**src/rtl/servo_pwm_bank.sv**
```systemverilog
// rtl/servo_pwm_bank.sv - bank of servo PWM channels with frame-aligned width updates
// Optional feature macro: SERVO_SLEW_EN limits each frame's width change to SLEW_STEP cycles.
module servo_pwm_bank #(
  parameter int NUM_CH      = 3,
  parameter int PERIOD_CYC  = 1000000,
  parameter int PW_W        = 20,
  parameter int RESET_WIDTH = 75000,
  parameter int SLEW_STEP   = 500,
  localparam int SEL_W      = (NUM_CH > 1) ? $clog2(NUM_CH) : 1
) (
  input  logic              clock,
  input  logic              resetn,
  input  logic              ch_wr,
  input  logic [SEL_W-1:0]  ch_sel,
  input  logic [PW_W-1:0]   ch_width,
  output logic              ch_ready,
  output logic              wr_drop,
  output logic [NUM_CH-1:0] pwm_out,
  output logic              frame_start,
  output logic [NUM_CH-1:0] settled
);

  // The counter shares the pulse-width field width, since a width of PERIOD_CYC must be representable.
  localparam logic [PW_W-1:0] LAST_CNT = PW_W'(PERIOD_CYC - 1);
  localparam logic [PW_W-1:0] MAX_W    = PW_W'(PERIOD_CYC);
  localparam logic [PW_W-1:0] RST_W    = PW_W'(RESET_WIDTH);
`ifdef SERVO_SLEW_EN
  localparam logic [PW_W-1:0] STEP_W   = PW_W'(SLEW_STEP);
`endif

  if (NUM_CH < 1 || NUM_CH > 16 || PERIOD_CYC < 2 || RESET_WIDTH > PERIOD_CYC ||
      SLEW_STEP < 1 || PERIOD_CYC >= (1 << PW_W)) begin : g_bad_params
    $error("servo_pwm_bank: parameter out of range");
  end

  logic [PW_W-1:0]              cnt_q, cnt_d;
  logic                         running_q, running_d;
  logic [NUM_CH-1:0][PW_W-1:0]  target_q, target_d;
  logic [NUM_CH-1:0][PW_W-1:0]  active_q, active_d;
  logic [NUM_CH-1:0]            pwm_q, pwm_d;
  logic                         frame_start_q, frame_start_d;
  logic                         wr_drop_q, wr_drop_d;
  logic                         transfer, sel_ok, wr_ok;
  logic [PW_W-1:0]              wr_width;

  // Last counter value is the transfer cycle; writes are refused there so targets are stable.
  assign transfer    = (cnt_q == LAST_CNT);
  assign ch_ready    = running_q && !transfer;
  assign sel_ok      = (int'(ch_sel) < NUM_CH);
  assign wr_ok       = ch_wr && ch_ready && sel_ok;
  assign wr_width    = (ch_width > MAX_W) ? MAX_W : ch_width;
  assign pwm_out     = pwm_q;
  assign frame_start = frame_start_q;
  assign wr_drop     = wr_drop_q;

  // Settled flags compare active and target widths directly.
  always_comb begin
    settled = '0;
    for (int i = 0; i < NUM_CH; i++) begin
      settled[i] = (active_q[i] == target_q[i]);
    end
  end

  // Next state: frame counter, host writes, frame-boundary transfer and registered outputs.
  always_comb begin
    cnt_d         = transfer ? '0 : cnt_q + 1'b1;
    running_d     = 1'b1;
    frame_start_d = (cnt_q == '0);
    wr_drop_d     = ch_wr && !(ch_ready && sel_ok);
    target_d      = target_q;
    active_d      = active_q;
    pwm_d         = '0;
    for (int i = 0; i < NUM_CH; i++) begin
      pwm_d[i] = (cnt_q < active_q[i]);
      if (wr_ok && ch_sel == SEL_W'(i)) begin
        target_d[i] = wr_width;
      end
      if (transfer) begin
`ifdef SERVO_SLEW_EN
        if (target_q[i] > active_q[i]) begin
          active_d[i] = (target_q[i] - active_q[i] > STEP_W) ? active_q[i] + STEP_W : target_q[i];
        end else begin
          active_d[i] = (active_q[i] - target_q[i] > STEP_W) ? active_q[i] - STEP_W : target_q[i];
        end
`else
        active_d[i] = target_q[i];
`endif
      end
    end
  end

  // State registers; reset abandons the frame in progress and restores neutral widths.
  always_ff @(posedge clock or negedge resetn) begin
    if (!resetn) begin
      cnt_q         <= '0;
      running_q     <= 1'b0;
      target_q      <= {NUM_CH{RST_W}};
      active_q      <= {NUM_CH{RST_W}};
      pwm_q         <= '0;
      frame_start_q <= 1'b0;
      wr_drop_q     <= 1'b0;
    end else begin
      cnt_q         <= cnt_d;
      running_q     <= running_d;
      target_q      <= target_d;
      active_q      <= active_d;
      pwm_q         <= pwm_d;
      frame_start_q <= frame_start_d;
      wr_drop_q     <= wr_drop_d;
    end
  end

endmodule

```
**config.mk**
```make
export PLATFORM = asap7
export DESIGN_NAME = servo_pwm_bank
export DESIGN_NICKNAME = d
export VERILOG_FILES = /design/src/rtl/servo_pwm_bank.sv
export SDC_FILE = /design/constraint.sdc
export NUM_CORES = 1
export LEC_CHECK = 0
export BUFFER_PORTS_ARGS = -buffer_cell BUFx2_ASAP7_75t_R
export CAP_MARGIN = 40
export CORE_MARGIN = 2.5
export CORE_UTILIZATION = 35
export CORNER = TC
export DETAILED_ROUTE_END_ITERATION = 8
export MAX_ROUTING_LAYER = M5
export PLACE_DENSITY_LB_ADDON = 0.3
export SYNTH_ARGS = -nofsm -noshare
export SYNTH_HDL_FRONTEND = slang
export SYNTH_SLANG_ARGS = --single-unit
```
**constraint.sdc**
```tcl
# times in ps, capacitances in fF
create_clock -name clock -period 370 [get_ports clock]
set_input_delay 37 -clock clock [delete_from_list [all_inputs] [get_ports clock]]
set_output_delay 37 -clock clock [all_outputs]
set_load 5 [all_outputs]
```
======== Word level (Yosys, flattened, before mapping) ========
Cells that the tools add are included.
cells by class
  $add $sub $neg .......................... 1
  magnitude comparators ................... 5
  equality and inequality tests ........... 6
  mux-type cells .......................... 2
  reduce and logical (&&, ||, !) cells .... 12
operators by type and width
  cell                   number
  $eq 20x20->1           3
  $lt 20x20->1           3
  $mux 20                2
  $add 20x1->20 const B  1
  $eq 20x20->1 const B   1
  $gt 20x20->1 const B   1
  $logic_not 20->1       1
  $logic_and 1x1->1      8
  $eq 2x1->1 const B     1
  $eq 2x2->1 const B     1
  $logic_not 1->1        2
  $logic_not 2->1        1
  $lt 2x2->1 const B     1
word-level totals
  flip-flop bits (word level) ............. 146
  input bits .............................. 25
  output and inout port bits .............. 9
  logic and storage cells ................. 37

======== Depth between registers and ports, before layout ========
Gate-level depths: netlist of run 1.
  depth in word-level cells ............... 6
  depth in mapped cells ................... 8
  gate-level depth less buffers ........... 6

======== Least setup slack after synthesis of run 1 ========
Ideal clock, no wire load.
  kind .................................... reg-to-reg
  start ................................... register cnt_q[0]
  end ..................................... register cnt_q[17]
  arrival time ............................ 361.3 ps
  required time ........................... 361.6 ps
  slack ................................... 0.3 ps
  cell stages (with the launch flop) ...... 8
  period minus slack after synthesis ...... 369.7 ps
  cell sequence ........................... DFFASRHQNx1 > OR5x1 > OR3x1 > OR5x1 > OR3x1 > BUFx6f > OA211x2 > AO21x2
on the way
  longest elaborated chain between the ends .. 2
  elaborated cells between the ends (all ways) .. 3
ends and longest elaborated chain
  what                                                  RTL line  text
  from (decl)                                           36        logic [PW_W-1:0] cnt_q, cnt_d;
  from (signal assigned)                                103       cnt_q <= cnt_d;
  $add 20x1->20 / $eq 20x20->1 (equally long branches)  66, 47
  $mux 20 *                                             66        cnt_d = transfer ? '0 : cnt_q + 1'b1;
  named net cnt_d[17]                                   36
The timed path passes the listed nets; every way through them passes the cells marked *.
A chain may end at the register's enable or synchronous reset.

======== Worst setup path in the final report of run 1 ========
  start ................................... register active_q[7] in the netlist's numbering
  end ..................................... output port settled[0]
on the way
  longest elaborated chain between the ends .. 1
ends and longest elaborated chain
  what                    RTL line  text
  from (decl)             39        logic [NUM_CH-1:0][PW_W-1:0] active_q, active_d;
  from (signal assigned)  98        active_q <= {NUM_CH{RST_W}};
  from (signal assigned)  106       active_q <= active_d;
  $eq 20x20->1            60        settled[i] = (active_q[i] == target_q[i]);
  to (decl)               20        output logic [NUM_CH-1:0] settled
Every way passes these cells.

==> results.ini, run 1 <==
[run_status]
status=finished with violations
violations=negative setup slack

[floorplanning]
fp.dieH_um=23.7
core.rowCount=68
initial_core_util_pct=35.7
die_area_um2=561
placeableCoreArea_um2=342
io_pins=34
die_x_um=23.7

[route]
first_pass_iters=4
wl_m3_mm=1.37
first_iter_violations=160
routed_wl_mm=2.82
final_antenna_net_count=0
post-route-drc-count=0
wl_m4_um=209
avgViaCountPerCell=6.92
wire_per_inst_um=2.34
wirelength_m2_mm=1.22
routed-via-count=8350

[timing]
finalSetupViolCount=2
worst_slack_ps=-54.5
timing.setup.tns_ps=-96.0
relSlewSlack_pct=59.3
rsz0062_at_grt=true
worst_slew_pin_slew_ps=130
hold_viol_final=0
slew_viol_final=0
fmax_mhz=2360
period_share_pct=115
period_needed_ps=425
fin_worst_skew_ps=7.29

[run]
cap_violations=0

[finish]
design_area_um2=148
areaGrowthSynthToFinish_pct=21.2
utilization_pct=43.3
drive_gt1_share_pct=40.8
num_antenna_cells=0
final_nets=1083

[worst_setup_path]
rr_endpoint=cnt_q[17]$_DFF_PN0_
setup.worst_path.class=flop to output pin
cp-start-kind=flop
r2r_cells=7
cpPeakStageDelay_ps=66
arrival_ps=388
endpoint_kind=output pin
required_ps=333
timing.rr.start=cnt_q[0]$_DFF_PN0_
r2r_setup_slack_ps=18
cp_max_fo=2
crit_path_cell_trace=XOR2x2, OR4x1, OR5x1, OR5x1, OR4x1, INVx1, BUFx3
slowest_stage=DFFASRHQNx1
critical_path.startpoint=active_q[7]$_DFFE_PN1P_

[grt]
grt_pass1_vias=7251
grtUsageTotal_pct=7.91
m4_usage_pct=1.72
grt_overflow=0
grt_max_degree=58
use_m3_pct=11.8
grt_pass1_wl_mm=4.25
grtUsagem2_pct=15.1
top_usage_layer=M2

[yosys]
synth_area_per_cell_um2=0.155
synthesis.area_um2=122
synth_top_cell_by_area=DFFASRHQNx1
yosysSeqAreaShare_pct=45.3
postSynthCellCount=787
synth.most_common_cell=DFFASRHQNx1
synth-async-reset-ratio_pct=100
synth_top_area_share_pct=45.3
ys_top_cells_by_area=DFFASRHQNx1 (45%), XNOR2x2 (6.2%), XOR2x2 (5.8%)
synth.distinct_cells=37
synthTopCellsByCount=DFFASRHQNx1 (146), AND2x2 (73), NAND2x1 (60), INVx1 (54), OA21x2 (48)
synth_seq_cells=146
ys_warn_count=1
synth_ff_type=DFFASRHQNx1

[pwr]
ir_worst_vdd_v=0.00337
power_frac_comb_pct=17.9
intPower_w=0.000769
cellLeakagePower_nw=127
switchingPower_w=0.000324
clockPowerShare_pct=43.5
switching_share_pct=29.7
seq_power_share_pct=38.6
powerDensity_nw_per_um2=7380

[place]
place_area_um2=136
dp_hpwl_mm=2.09
portBuffers=33
place_congestion=0.614

[clocking]
htreeDepth=4
cts.sinks=146
clk_path_buf_depth=2
clk_pin_slew_worst_paths_ps=16
cts_root_buffer=BUFx4
cts_made_buffers=17
clock_latency_ps=88
cts_tree=done

[min_path]
hold_class=input port to flop
worstHoldStart=ch_width[9]
whs_endpoint=target_q[49]$_DFFE_PN0P_
min_path_cells=3

-- registers in the layout (all words and copies together), names as in the netlist --
signal       flops
active_q        60
target_q        60
cnt_q           20
pwm_out          3
frame_start      1
running_q        1
wr_drop          1
-- per-layer routing --
layer	up-vias	part of all wire, %
M3	407	48
M5	0	0.99
M2	4824	43
M1	3090	-
M6	0	0
M4	29	7.4
M7	-	0
-- critical path: cells and delay by family (launching register included) --
family,cells,cell delay [ps]
AND/OR/NAND/NOR,4,169
XOR/XNOR,1,34
flip-flops,1,66
buffers and inverters,2,32
-- layout make-up --
type	instances	area, µm²
Fill cell	1697	194
Multi-Input combinational cell	544	61.4
Sequential cell	146	55.3
Timing Repair Buffer	148	12.8
Tie cell	147	6.43
Clock buffer	25	4.88
Tap cell	136	3.97
Inverter	54	2.36
Clock inverter	7	0.904
-- repair_timing --
item,4_1_cts,5_1_grt
gates cloned,0,0
endpoints found under the setup margin,4,5
setup buffers,24,13
hold endpoints to repair,71,19
resized for setup,5,5
pin swaps,5,8
hold buffers,32,1
-- kinds of logic (layout without fill, tap and decap cells) --
| group | Yosys count | in the layout | share of synthesized area (%) |
|---|---|---|---|
| xor gates and xnor gates | 92 | 92 | 12.1 |
| adders and majority gates | 17 | 17 | 1.83 |
| buffers and inverters | 96 | 234 | 4.51 |
| and+or+nand+nor | 238 | 238 | 18.0 |
| AOI/OAI and AO/OA | 197 | 197 | 18.3 |
| DFF | 146 | 146 | 45.3 |
| other | 1 | 147 | 0.0358 |
-- power groups by stage --
stage	Clock, W	Sequential (W)	Combinational (W)
final	0.000476	0.000422	0.000195
after global routing	0.000495	0.000425	0.000205
after CTS	0.000479	0.000422	0.000193
after detailed placement	0	0.000432	0.000172
after global placement	0	0.000433	0.000171
after floorplan	0	0.000422	0.000139
-- metrics by stage --
step,total power [W],setup WS (ps),hold slack [ps],instances
floorplan,0.000561,0.257,10.3,933
global placement,0.000604,21.2,56.2,1105
detailed placement,0.000604,18.8,56.7,1105
CTS,0.00109,-66.5,0.0631,1193
global route,0.00112,-70.7,3.34,1207
finish,0.00109,-54.5,6.89,1207
-- placed cells by master (no fill, tap or decap), drive strengths merged --
master	netlist	final
OA22	2	2
AND2	73	73
NOR2	38	38
NOR3	2	2
AOI211	2	2
DFFASRHQN	146	146
XNOR2	48	48
OR5	13	13
NAND2	60	60
OR4	13	13
OA222	5	5
INV	54	60
OR3	9	9
AOI221	1	1
OA21	48	48
OR2	4	4
MAJ	17	17
AO222	2	2
AOI22	4	4
AND5	9	9
OA211	10	10
BUF	42	173
TIEHI	1	147
AND4	10	10
AO21	45	45
XOR2	44	44
CKINVDC	0	1
AO221	8	8
AO22	13	13
OAI21	6	6
AO32	1	1
OAI22	5	5
AND3	7	7
AOI21	45	45
-- how the worst max path moves through the flow --
| stage | endpoint | cells past startpoint |
|---|---|---|
| finish | settled[0] | 7 |
| global route | settled[0] | 7 |
| detailed placement | settled[0] | 7 |
| CTS | settled[0] | 7 |
| global placement | settled[0] | 7 |
| floorplan | cnt_q[17]$_DFF_PN0_ | 7 |
Power figures use the tool's default switching activity.
==> inputs of run 2 (changes only) <==
==> constraint.sdc (replaced) <==
# times in ps, capacitances in fF
create_clock -name clock -period 370 [get_ports clock]
set_input_delay 18.5 -clock clock [delete_from_list [all_inputs] [get_ports clock]]
set_output_delay 18.5 -clock clock [all_outputs]
set_load 5 [all_outputs]
==> run 2 against run 1 <==
Effect of this change:
- setup slack improved by 13 ps
- highest routed layer unchanged
- non-clock buffer count increased by 1
- core utilization decreased by 0.29 points
- the flow still finishes with violations (negative setup slack)
- cell area decreased by 0.68%
==> results.ini, run 2 (same netlist as run 1, synthesis figures left out) <==
[run_status]
status=finished with violations
violations=negative setup slack

[route]
post-route-drc-count=0  ; unchanged
wl_m4_um=179  ; -14%
first_iter_violations=217  ; +36%
first_pass_iters=3  ; -1
routed_wl_mm=2.80  ; -0.71%
routed-via-count=8392  ; +0.50%
avgViaCountPerCell=6.95  ; +0.42%
wirelength_m2_mm=1.23  ; +1.1%
final_antenna_net_count=0  ; unchanged
wl_m3_mm=1.36  ; -0.44%
wire_per_inst_um=2.32  ; -0.79%

[place]
dp.cells=1103  ; -0.18%
portBuffers=33  ; unchanged
dp_hpwl_mm=2.10  ; +0.38%
place_congestion=0.609  ; -0.85%

[pwr]
clockPowerShare_pct=41.2  ; -2.3 points
switching_share_pct=31.8  ; +2.2 points
switchingPower_w=0.000336  ; +3.4%
intPower_w=0.000719  ; -6.5%
powerDensity_nw_per_um2=7170  ; -2.9%
power_frac_comb_pct=18.5  ; +0.6 points
ir_worst_vdd_v=0.00263  ; -22%
cellLeakagePower_nw=122  ; -3.8%
seq_power_share_pct=40.4  ; +1.8 points
power.total_w=0.00105  ; -3.6%

[clocking]
htreeDepth=4  ; unchanged
clk_path_buf_depth=2  ; unchanged
cts_root_buffer=BUFx4
cts_made_buffers=17  ; unchanged
cts.sinks=146  ; unchanged
clk_pin_slew_worst_paths_ps=17  ; about the same
cts_tree=done
clock_latency_ps=85  ; -3 ps

[min_path]
hold_class=input port to flop

[timing]
worst_slew_pin_slew_ps=152  ; +22.1 ps
relSlewSlack_pct=52.4  ; -6.9 points
worst_slack_ps=-41.6  ; +13.0 ps
timing.setup.tns_ps=-81.7  ; +14.3 ps
rsz0062_at_grt=true
finalSetupViolCount=2  ; unchanged
hold_viol_final=0  ; unchanged
fin_worst_skew_ps=5.38  ; -1.91 ps
period_needed_ps=412  ; -13.0 ps
fin_hold_ws_ps=4.97  ; -1.92 ps
slew_viol_final=0  ; unchanged
fmax_mhz=2430  ; +3.2%
period_share_pct=111  ; -3.5 points

[floorplanning]
die_x_um=23.7  ; unchanged
die_area_um2=561  ; unchanged
fp.dieH_um=23.7  ; unchanged
core.rowCount=68  ; unchanged
placeableCoreArea_um2=342  ; unchanged
io_pins=34  ; unchanged
initial_core_util_pct=35.7  ; unchanged

[worst_setup_path]
required_ps=352  ; +18 ps
setup.worst_path.class=flop to output pin
cp_max_fo=2  ; unchanged
cp-start-kind=flop
arrival_ps=393  ; +6 ps
endpoint_kind=output pin

[run]
cap_violations=0  ; unchanged

[grt]
grt_pass1_vias=7443  ; +2.6%
grt_overflow=0  ; unchanged
grt_pass1_wl_mm=4.27  ; +0.35%
grtUsageTotal_pct=7.87  ; -0.039 points
grt_max_degree=73  ; +26%

[finish]
layout_common_cells=TIEHIx1 (147), DFFASRHQNx1 (146), BUFx2 (90)
final_common_cell=TIEHIx1
reg.largest.list=active_q (60), target_q (60), cnt_q (20)
final_cells=1208  ; +0.083%
final_nets=1084  ; +0.092%
drive_gt1_share_pct=40.8  ; about the same
areaGrowthSynthToFinish_pct=20.4
num_antenna_cells=0  ; unchanged

[run 2: area by class of cell]
type | instances | area [µm²]
flip-flops and latches | 146 | 55.3
clock inverters | 13 | 1.62
clock buffers | 19 | 3.78
fillers | 1679 | 195
inverters | 54 | 2.36
repair buffers | 149 | 12.3
multi-input cells | 544 | 61.3
tie cells | 147 | 6.43
well taps | 136 | 3.97
[run 2: worst max-delay path, cell delays in order (launching register included)]
cell         delay (ps)
DFFASRHQNx1          70
XOR2x2               34
OR4x1                37
OR5x1                40
OR5x1                49
OR4x1                42
INVx1                10
BUFx3                23
[run 2: timing repair]
| item | CTS | global route |
|---|---|---|
| cloned | 0 | 0 |
| hold buffers | 59 | 1 |
| endpoints found under the setup margin | 3 | 3 |
| gates resized for setup | 2 | 1 |
| setup buffers | 8 | 5 |
| endpoints found under the hold margin | 90 | 2 |
| pin swaps | 5 | 2 |
[run 2: per-stage QoR]
step	util (%)	instance area, µm²	setup slack (ps)
floorplan	-	129	0.257
global placement	39.8	136	18.5
detailed placement	39.8	136	12.4
CTS	42.8	147	-52.4
global route	43.0	147	-57.2
finish	43.0	147	-41.6
[run 2: power groups by stage]
stage	combinational (W)	sequential [W]	clock [W]
floorplan	0.000139	0.000422	0
global placement	0.000174	0.000434	0
detailed placement	0.000176	0.000434	0
CTS	0.000193	0.000425	0.000439
global route	0.000205	0.000428	0.000455
finish	0.000195	0.000426	0.000434
[run 2: final timing paths]
path	startpoint	to	slack [ps]	cells past startpoint
worst max-delay path	target_q[3]$_DFFE_PN1P_	settled[0]	-42	7
worst min-delay path	ch_width[15]	target_q[35]$_DFFE_PN0P_	5	5
worst max register to register	cnt_q[1]$_DFF_PN0_	cnt_q[17]$_DFF_PN0_	8	7
worst min register to register	active_q[42]$_DFFE_PN0P_	active_q[42]$_DFFE_PN0P_	68	1
max in group asynchronous	resetn	active_q[6]$_DFFE_PN1P_	253	5
min in group asynchronous	resetn	active_q[0]$_DFFE_PN0P_	14	5
[run 2: metal layers]
layer | vias to the layer above | part of all wire (%) | global-route usage, %
M7 | - | 0 | -
M6 | 0 | 0 | -
M5 | 0 | 1.1 | 0.986
M4 | 26 | 6.4 | 1.61
M3 | 345 | 49 | 11.8
M2 | 4929 | 44 | 14.9
M1 | 3092 | - | -
==> inputs of run 3 (changes only) <==
- ABC_AREA: unset -> 1
- PLACE_DENSITY_LB_ADDON: 0.3 -> unset
==> run 3 against run 2 <==
Effect of this change:
- the flow now finishes without violations
- synthesized cell count is 39% higher
- fmax is 17% higher
- die area is 18% higher
- non-clock buffer count is 31 lower
- highest routed layer unchanged
==> results.ini, run 3 <==
[timing]
fin_worst_skew_ps=7.07  ; +1.69 ps
period_needed_ps=353  ; -59.0 ps
fmax_mhz=2840  ; +17%
relSlewSlack_pct=41.5  ; -11 points
period_share_pct=95.3  ; -16 points
timing.setup.tns_ps=0  ; +81.7 ps
rsz0062_at_grt=false
worst_slew_pin_slew_ps=187  ; +34.9 ps
fin_hold_ws_ps=5.71  ; +0.738 ps
hold_viol_final=0  ; unchanged
slew_viol_final=0  ; unchanged
finalSetupViolCount=0  ; -2

[grt]
grt_max_degree=56  ; -23%
grt_pass1_vias=8796  ; +18%
grt_overflow=0  ; unchanged
grt_pass1_wl_mm=5.05  ; +18%
grtUsageTotal_pct=7.82  ; -0.046 points

[route]
post-route-drc-count=0  ; unchanged
routed_wl_mm=3.29  ; +17%
wire_per_inst_um=2.22  ; -4.2%
first_pass_iters=4  ; +1
routed-via-count=9838  ; +17%
avgViaCountPerCell=6.65  ; -4.3%
final_antenna_net_count=0  ; unchanged
first_iter_violations=130  ; -40%

[yosys]
ys_top_cells_by_area=DFFASRHQNx1 (37%), NAND2x1 (10%), NAND3x1 (7.5%)
synth.distinct_cells=35  ; -5.4%
synth_top_cell_by_area=DFFASRHQNx1
synth-async-reset-ratio_pct=100  ; unchanged
synth_ff_type=DFFASRHQNx1
synth.most_common_cell=NAND2x1
synthesis.area_um2=151  ; +23%
ys_warn_count=1  ; unchanged
synth_seq_cells=146  ; unchanged
synth_top_area_share_pct=36.8  ; -8.5 points
synthTopCellsByCount=NAND2x1 (177), INVx1 (159), DFFASRHQNx1 (146), OAI21x1 (81), OA21x2 (73)
yosysSeqAreaShare_pct=36.8  ; -8.5 points
synth_area_per_cell_um2=0.138  ; -11%
postSynthCellCount=1090  ; +39%

[worst_setup_path]
slowest_stage=DFFASRHQNx1
rr_endpoint=target_q[37]$_DFFE_PN0P_
crit_family=simple AND/OR/NAND/NOR gates
arrival_ps=334  ; -59 ps
cpPeakStageDelay_ps=69  ; about the same
cp_max_fo=7  ; +5
timing.rr.start=cnt_q[11]$_DFF_PN0_
cp-start-kind=flop
required_ps=352  ; about the same
crit_buf_inv=2  ; unchanged
r2r_cells=10  ; +3
endpoint_kind=output pin
r2r_setup_slack_ps=25  ; +17 ps
setup.worst_path.class=flop to output pin
crit_path_cell_trace=NOR2x2, NAND2x2, NOR2x2, NAND2x2, INVx1, AOI21x1, BUFx2

[floorplanning]
core.rowCount=76  ; +12%
placeableCoreArea_um2=424  ; +24%
fp.dieH_um=25.7  ; +8.7%
die_x_um=25.7  ; +8.7%
initial_core_util_pct=35.5  ; -0.26 points
die_area_um2=662  ; +18%
io_pins=34  ; unchanged

[min_path]
min_path_cells=6  ; +1
hold_class=input port to flop
worstHoldStart=ch_width[7]
whs_endpoint=target_q[27]$_DFFE_PN1P_

[finish]
final_nets=1341  ; +24%
design_area_um2=170  ; +16%
layout_common_cells=NAND2x1 (177), INVx1 (159), TIEHIx1 (147)
multi_input_area_um2=82.4  ; +34%
utilization_pct=40.1  ; -2.9 points
num_antenna_cells=0  ; unchanged
final_common_cell=NAND2x1
reg.largest.list=active_q (60), target_q (60), cnt_q (20)
areaGrowthSynthToFinish_pct=13.1
regArea_um2=55.3  ; unchanged
drive_gt1_share_pct=27.3  ; -13 points
fillerInstances=2109  ; +26%

[clocking]
cts_made_buffers=17  ; unchanged
cts.sinks=146  ; unchanged
cts_resized=0  ; -2
htreeDepth=4  ; unchanged
clk_pin_slew_worst_paths_ps=16  ; about the same
clock_latency_ps=88  ; +3 ps
clk_path_buf_depth=2  ; unchanged
cts_tree=done
cts_root_buffer=BUFx4

[place]
portBuffers=33  ; unchanged
place_area_um2=162  ; +19%
dp_hpwl_mm=2.48  ; +18%
place_congestion=0.604  ; -0.72%

[run]
cap_violations=0  ; unchanged

[pwr]
powerDensity_nw_per_um2=6440  ; -10%
ir_worst_vdd_v=0.00259  ; -1.6%
cellLeakagePower_nw=132  ; +8.4%

[run_status]
status=finished, final reports clean

## run 3: power breakdown
group / internal [W] / switching, W / leakage [nW]
sequential: 0.000363 / 0.0000593 / 22.3
clock: 0.000220 / 0.000200 / 6.65
combinational: 0.000116 / 0.000138 / 103
total: 0.000699 / 0.000397 / 132
## run 3: cell type report
cell class / count / area share [%]
multi-input cells: 723 / 48.4
flip-flops and latches: 146 / 32.5
repair buffers: 118 / 5.66
inverters: 163 / 4.24
tie cells: 147 / 3.78
well taps: 152 / 2.60
clock buffers: 20 / 2.18
clock inverters: 11 / 0.582
## run 3: what timing repair did
action,CTS,global route
hold buffers,49,0
hold endpoints to repair,132,0
endpoints found under the setup margin,1,0
setup buffers,1,0
## run 3: tightest hold or removal path, stage by stage
cell	delay [ps]
BUFx2	15
BUFx2	19
INVx1	11
AOI21x1	16
NAND3x1	18
NAND2x1	9
## run 3: how the worst max path moves through the flow
stage	start	endpoint	slack, ps	cells past startpoint
after global routing	cnt_q[1]$_DFF_PN0_	ch_ready	2	7
final	cnt_q[1]$_DFF_PN0_	ch_ready	17	7
after detailed placement	cnt_q[0]$_DFF_PN0_	active_q[37]$_DFFE_PN0P_	30	9
after global placement	cnt_q[0]$_DFF_PN0_	active_q[38]$_DFFE_PN0P_	32	9
after CTS	cnt_q[1]$_DFF_PN0_	ch_ready	12	7
after floorplan	cnt_q[0]$_DFF_PN0_	active_q[2]$_DFFE_PN0P_	54	10
## run 3: logic make-up after synthesis
logic type,Yosys count,share of synthesized area [%]
AO/OA/AOI/OAI,223,16.7
XOR/XNOR,90,9.59
adder cells (fa/ha/maj),18,1.57
buffers and inverters,220,8.43
flip-flops,146,36.8
other,1,0.0291
AND/OR/NAND/NOR,392,26.9
## run 3: metal layers
layer / share of wire, % / GRT usage (%) / routed length [µm]
M7: 0 / - / 0
M3: 49 / 11.8 / 1600
M6: 0 / - / 0
M5: 1.2 / 1.16 / 40
M2: 44 / 14.8 / 1440
M4: 6.3 / 1.34 / 206
## run 3: stage by stage
stage | instances | setup WS, ps | total power (W)
CTS | 1480 | 12.0 | 0.00110
global route | 1480 | 1.59 | 0.00114
floorplan | 1236 | 54.2 | 0.000623
detailed placement | 1399 | 29.8 | 0.000676
finish | 1480 | 17.4 | 0.00110
global placement | 1399 | 32.3 | 0.000674
